**src/rtl/grant_ctrl.sv**
```systemverilog
// Four-way round-robin grant controller with bounded tenure and a forced dead cycle
// between grants. Grants, busy, owner and expired are all registered.
module grant_ctrl #(
   parameter int unsigned MAX_HOLD = 16
) (
   input  logic       clk,
   input  logic       rst_n,
   input  logic       r0,
   input  logic       r1,
   input  logic       r2,
   input  logic       r3,
   output logic       g0,
   output logic       g1,
   output logic       g2,
   output logic       g3,
   output logic       busy,
   output logic [1:0] owner,
   output logic       expired,
   output logic       R
);

   typedef enum logic [1:0] {StIdle, StGrant, StTurn} state_e;

   localparam logic [7:0] HoldLast = 8'(MAX_HOLD - 1);

   state_e     r_state;
   logic [3:0] r_grant;
   logic       r_busy;
   logic [1:0] r_owner;
   logic       r_expired;
   logic [1:0] r_last;
   logic [7:0] r_hold_cnt;

   logic [3:0] w_req;
   logic       w_any;
   logic [1:0] w_win;
   logic [1:0] w_idx;
   logic       w_owner_req;
   logic       w_hold_done;

   assign w_req       = {r3, r2, r1, r0};
   assign w_any       = |w_req;
   assign w_owner_req = w_req[r_last];
   assign w_hold_done = (r_hold_cnt == HoldLast);

   // Scan from farthest to nearest so the first requester after r_last wins.
   always_comb begin
      w_win = r_last;
      w_idx = r_last;
      for (int k = 4; k >= 1; k--) begin
         w_idx = r_last + 2'(k);
         if (w_req[w_idx]) begin
            w_win = w_idx;
         end
      end
   end

   always_ff @(posedge clk or negedge rst_n) begin
      if (!rst_n) begin
         r_state    <= StIdle;
         r_grant    <= 4'b0000;
         r_busy     <= 1'b0;
         r_owner    <= 2'd0;
         r_expired  <= 1'b0;
         r_last     <= 2'd3;
         r_hold_cnt <= 8'd0;
      end else begin
         unique case (r_state)
            StIdle, StTurn: begin
               r_expired <= 1'b0;
               if (w_any) begin
                  r_state    <= StGrant;
                  r_grant    <= 4'b0001 << w_win;
                  r_busy     <= 1'b1;
                  r_owner    <= w_win;
                  r_last     <= w_win;
                  r_hold_cnt <= 8'd0;
               end else begin
                  r_state <= StIdle;
               end
            end
            StGrant: begin
               r_hold_cnt <= r_hold_cnt + 8'd1;
               if (!w_owner_req || w_hold_done) begin
                  r_state   <= StTurn;
                  r_grant   <= 4'b0000;
                  r_busy    <= 1'b0;
                  r_owner   <= 2'd0;
                  // A simultaneous release wins over the timeout.
                  r_expired <= w_owner_req;
               end
            end
            default: begin
               r_state   <= StIdle;
               r_grant   <= 4'b0000;
               r_busy    <= 1'b0;
               r_owner   <= 2'd0;
               r_expired <= 1'b0;
            end
         endcase
      end
   end

   assign g0      = r_grant[0];
   assign g1      = r_grant[1];
   assign g2      = r_grant[2];
   assign g3      = r_grant[3];
   assign busy    = r_busy;
   assign owner   = r_owner;
   assign expired = r_expired;
   assign R       = w_any;

endmodule

```
**config.mk**
```make
export PLATFORM = ihp-sg13g2
export DESIGN_NAME = grant_ctrl
export DESIGN_NICKNAME = d
export VERILOG_FILES = /design/src/rtl/grant_ctrl.sv
export SDC_FILE = /design/constraint.sdc
export NUM_CORES = 1
export LEC_CHECK = 0
export BUFFER_PORTS_ARGS = -buffer_cell sg13g2_buf_4
export CAP_MARGIN = 20
export CORE_MARGIN = 35
export CORE_UTILIZATION = 52
export CTS_BUF_LIST = sg13g2_buf_4
export CTS_CLUSTER_DIAMETER = 50
export CTS_CLUSTER_SIZE = 7
export DETAILED_ROUTE_END_ITERATION = 8
export PLACE_DENSITY = 0.77
export SETUP_SLACK_MARGIN = 0.15
export SKIP_LAST_GASP = 1
export SLEW_MARGIN = 20
export SYNTH_ARGS = -nofsm -noshare
export SYNTH_HDL_FRONTEND = slang
export SYNTH_SLANG_ARGS = --single-unit
```
**constraint.sdc**
```tcl
create_clock -name clk -period 0.8 [get_ports clk]
set_input_delay 0.04 -clock clk [delete_from_list [all_inputs] [get_ports clk]]
set_output_delay 0.04 -clock clk [all_outputs]
set_load 0.005 [all_outputs]
```
==> flow_summary_export.csv <==
group,metric,value,unit
worst_setup_path,reg2reg_to,"r_grant[2]",
sta,fin_crit_sh,114,%
global_route,gr-total-overflow,0,
synthesis,yosys.area.top_type,"dfrbpq_1",
sta,setup_tns,-1160,ps
worst_setup_path,startpoint_type,"register",
route,drt-vias-per-instance,6.06,
floorplanning,die_area,17600,um2
worst_setup_path,cp_cell_sequence,"mux4_1 -> buf_8 -> a21oi_2 -> o21ai_1",
final_layout,seq_area,992,um2
global_route,grt_pass1_vias,1150,
worst_setup_path,crit_buf_inv,1,
sta,drv_slew,0,
sta,setup-violations-final,18,
worst_setup_path,slowest_stage,"mux4_1",
place,dp_slack,-116,ps
synthesis,ys_seq_elements,20,
worst_setup_path,path_max_fanout,6,
synthesis,yosysSeqAreaShare,48.1,%
floorplanning,core-area,3540,um2
route,drt-total-wl,4.59,mm
sta,finalWorstSetupSlack,-109,ps
floorplanning,start_util,57.6,%
clocking,h-tree-depth,2,
worst_setup_path,rrSetupSlack,-110,ps
synthesis,synth.top_cell.area_share,48.1,%
floorplanning,die_h,133,um
worst_setup_path,reg2reg_depth,4,
clocking,clkTransAtPathRegs,40,ps
synthesis,synth_most_common_cell,"dfrbpq_1",
place,port-buffer-count,14,
clocking,cts_hold_buf,0,
sta,fmax,1100,MHz
worst_setup_path,path_class,"register to register",
global_route,grt_pass1_wl,7.20,mm
final_layout,layout.nets,197,
route,dr_wl_metal4,186,um
power_and_ir_drop,p_total,4630,uW
synthesis,yosysWarningCount,1,
power_and_ir_drop,vdd_ir_drop_max,0.00871,V
synthesis,synth.distinct_cells,28,
clocking,clock_path_buffers,2,
clocking,insertion_delay,200,ps
power_and_ir_drop,p_leak,0.0661,uW
run_status,outcome,"finished, violations left",
clocking,clkSinkCount,20,
worst_setup_path,critPathRequiredTime,860,ps
place,dpl_cell_area,2530,um2
final_layout,multiInputGateArea,1000,um2
synthesis,synthTopCellsByArea,"dfrbpq_1, a21oi_1, o21ai_1, nand3_1, nand3b_1",
synthesis,syn_area_per_cell,16.3,um2
final_layout,final_util,81.7,%
route,route.detailed.drc,0,
place,gp_congestion,0.465,
route,dr.pass1.iters,4,
route,vias,1163,
clocking,cts_made_buffers,5,
global_route,antenna_found_initial,0,
final_layout,stdcell_area,2890,um2
sta,finalHoldViolCount,0,
flow_run,maxCapViolCount,0,
synthesis,syn_inst,125,
clocking,clockRootBuffer,"buf_4",
worst_setup_path,path_delay_family,"multiplexers",
worst_setup_path,arrival,970,ps
power_and_ir_drop,p_per_area,1600,nW/um2
global_route,grt_use_total,3.60,%
worst_setup_path,critPathCaptureType,"register",
sta,relSlewSlack,92.0,%
worst_setup_path,rr_startpoint,"r_last[0]",
worst_setup_path,cpPeakStageDelay,300,ps
route,ant_nets,0,
sta,rsz0062_at_grt,"true",
floorplanning,die_x,133,um
final_layout,nFillCells,135,
sta,drv_fanout,0,
synthesis,synth.cell_area,2040,um2
route,metal3WireLength,1.80,mm
hold_path,hp-class,"input pin to asynchronous set/reset pin",
final_layout,layout-drive-gt1-share,31.8,%
route,first_iter_violations,131,
final_layout,area_growth,41.9,%
route,wl_metal2,2.60,mm
sta,period_minus_slack,909,ps
final_layout,antenna_cells,0,
floorplanning,taps,0,
floorplanning,rows,15,
clocking,cts_tree,"done",
route,avgRoutedWirePerCell,23.9,um
synthesis,synth_common_cells,"dfrbpq_1, a21oi_1, o21ai_1, nand3_1, inv_1",
synthesis,synth.net_count,131,
synthesis,synth_flop_cell,"dfrbpq_1",
global_route,grt_max_degree,9,
run_status,violations,"negative setup slack",
sta,finClkSkew,11.0,ps
place,post-dp-hpwl,3.41,mm
floorplanning,io_pins,15,
sta,worst_pin_slew,200,ps
## placed cells by master, fill, tap and decap left out, types with 3 or more instances in the layout
cell type	instances
xor2_1	3
nor2_1	6
buf_8	8
buf_1	33
dfrbpq_1	13
nand3_1	9
o21ai_1	15
buf_2	8
buf_4	20
inv_1	11
nand3b_1	6
nor3_1	5
a21oi_2	7
nand2_2	3
and2_1	3
dfrbpq_2	7
a21oi_1	12
## area by class of cell
type                       instances  area share, %
inverter                           8           1.51
timing repair buffer              65           26.4
clock inverter                     3          0.565
sequential                        20           34.3
multi-input combinational         91           34.7
clock buffer                       5           2.51
## per-stage QoR
| step | std cells | hold slack (ps) |
|---|---|---|
| after CTS | 187 | 34.1 |
| after detailed placement | 173 | 238 |
| after global placement | 173 | 239 |
| after global routing | 192 | 26.9 |
| after floorplan | 125 | 137 |
| final | 192 | 40.3 |
## power by group
| group | switching [uW] | internal [uW] |
|---|---|---|
| Clock | 241 | 241 |
| Combinational | 919 | 1180 |
| Sequential | 188 | 1860 |
| Total | 1350 | 3280 |
## worst max path at each step
stage                  start  slack [ps]  depth (start not counted)            end
2_1_floorplan  r_hold_cnt[7]         -50                          4           busy
3_3_place_gp   r_hold_cnt[2]         -80                          5     r_grant[0]
3_5_place_dp   r_hold_cnt[3]        -120                          5     r_grant[1]
4_1_cts        r_hold_cnt[3]         -70                          5     r_grant[2]
5_1_grt        r_hold_cnt[2]        -140                          5  r_hold_cnt[5]
6_report           r_last[0]        -110                          4     r_grant[2]
## routing by layer
metal | share of wire (%) | GRT usage (%) | vias up
Metal4 | 4.1 | 0 | 0
Metal5 | 0 | 0 | -
Metal3 | 39 | 5.46 | 33
Metal1 | - | - | 594
Metal2 | 57 | 9.32 | 536
## logic make-up after synthesis
| logic type | count (synthesis) | share of synthesized area, % |
|---|---|---|
| flip-flops | 20 | 48.1 |
| buffers and inverters | 14 | 5.79 |
| AO/OA/AOI/OAI | 35 | 15.8 |
| XOR/XNOR | 3 | 2.14 |
| multiplexers | 2 | 2.76 |
| AND/OR/NAND/NOR | 51 | 25.5 |
## worst register-to-register path, delay by kind of cell (launching register included)
| family | cells | stage delay [ps] |
|---|---|---|
| flops | 1 | 220 |
| compound gates | 2 | 140 |
| mux | 1 | 300 |
| buf+inv | 1 | 120 |
## sequential cells by signal, indices dropped and copies added (netlist names)
| name | flops |
|---|---|
| expired | 1 |
| r_last | 2 |
| owner | 2 |
| busy | 1 |
| r_grant | 4 |
| r_hold_cnt | 8 |
| r_state | 2 |
## timing repair
item | CTS | global route
gates resized for setup | 20 | 6
setup endpoints to repair | 21 | 21
setup buffers | 6 | 5
pin swaps | 9 | 5
hold endpoints to repair | 0 | 0
(Power assumes the default switching activity.)
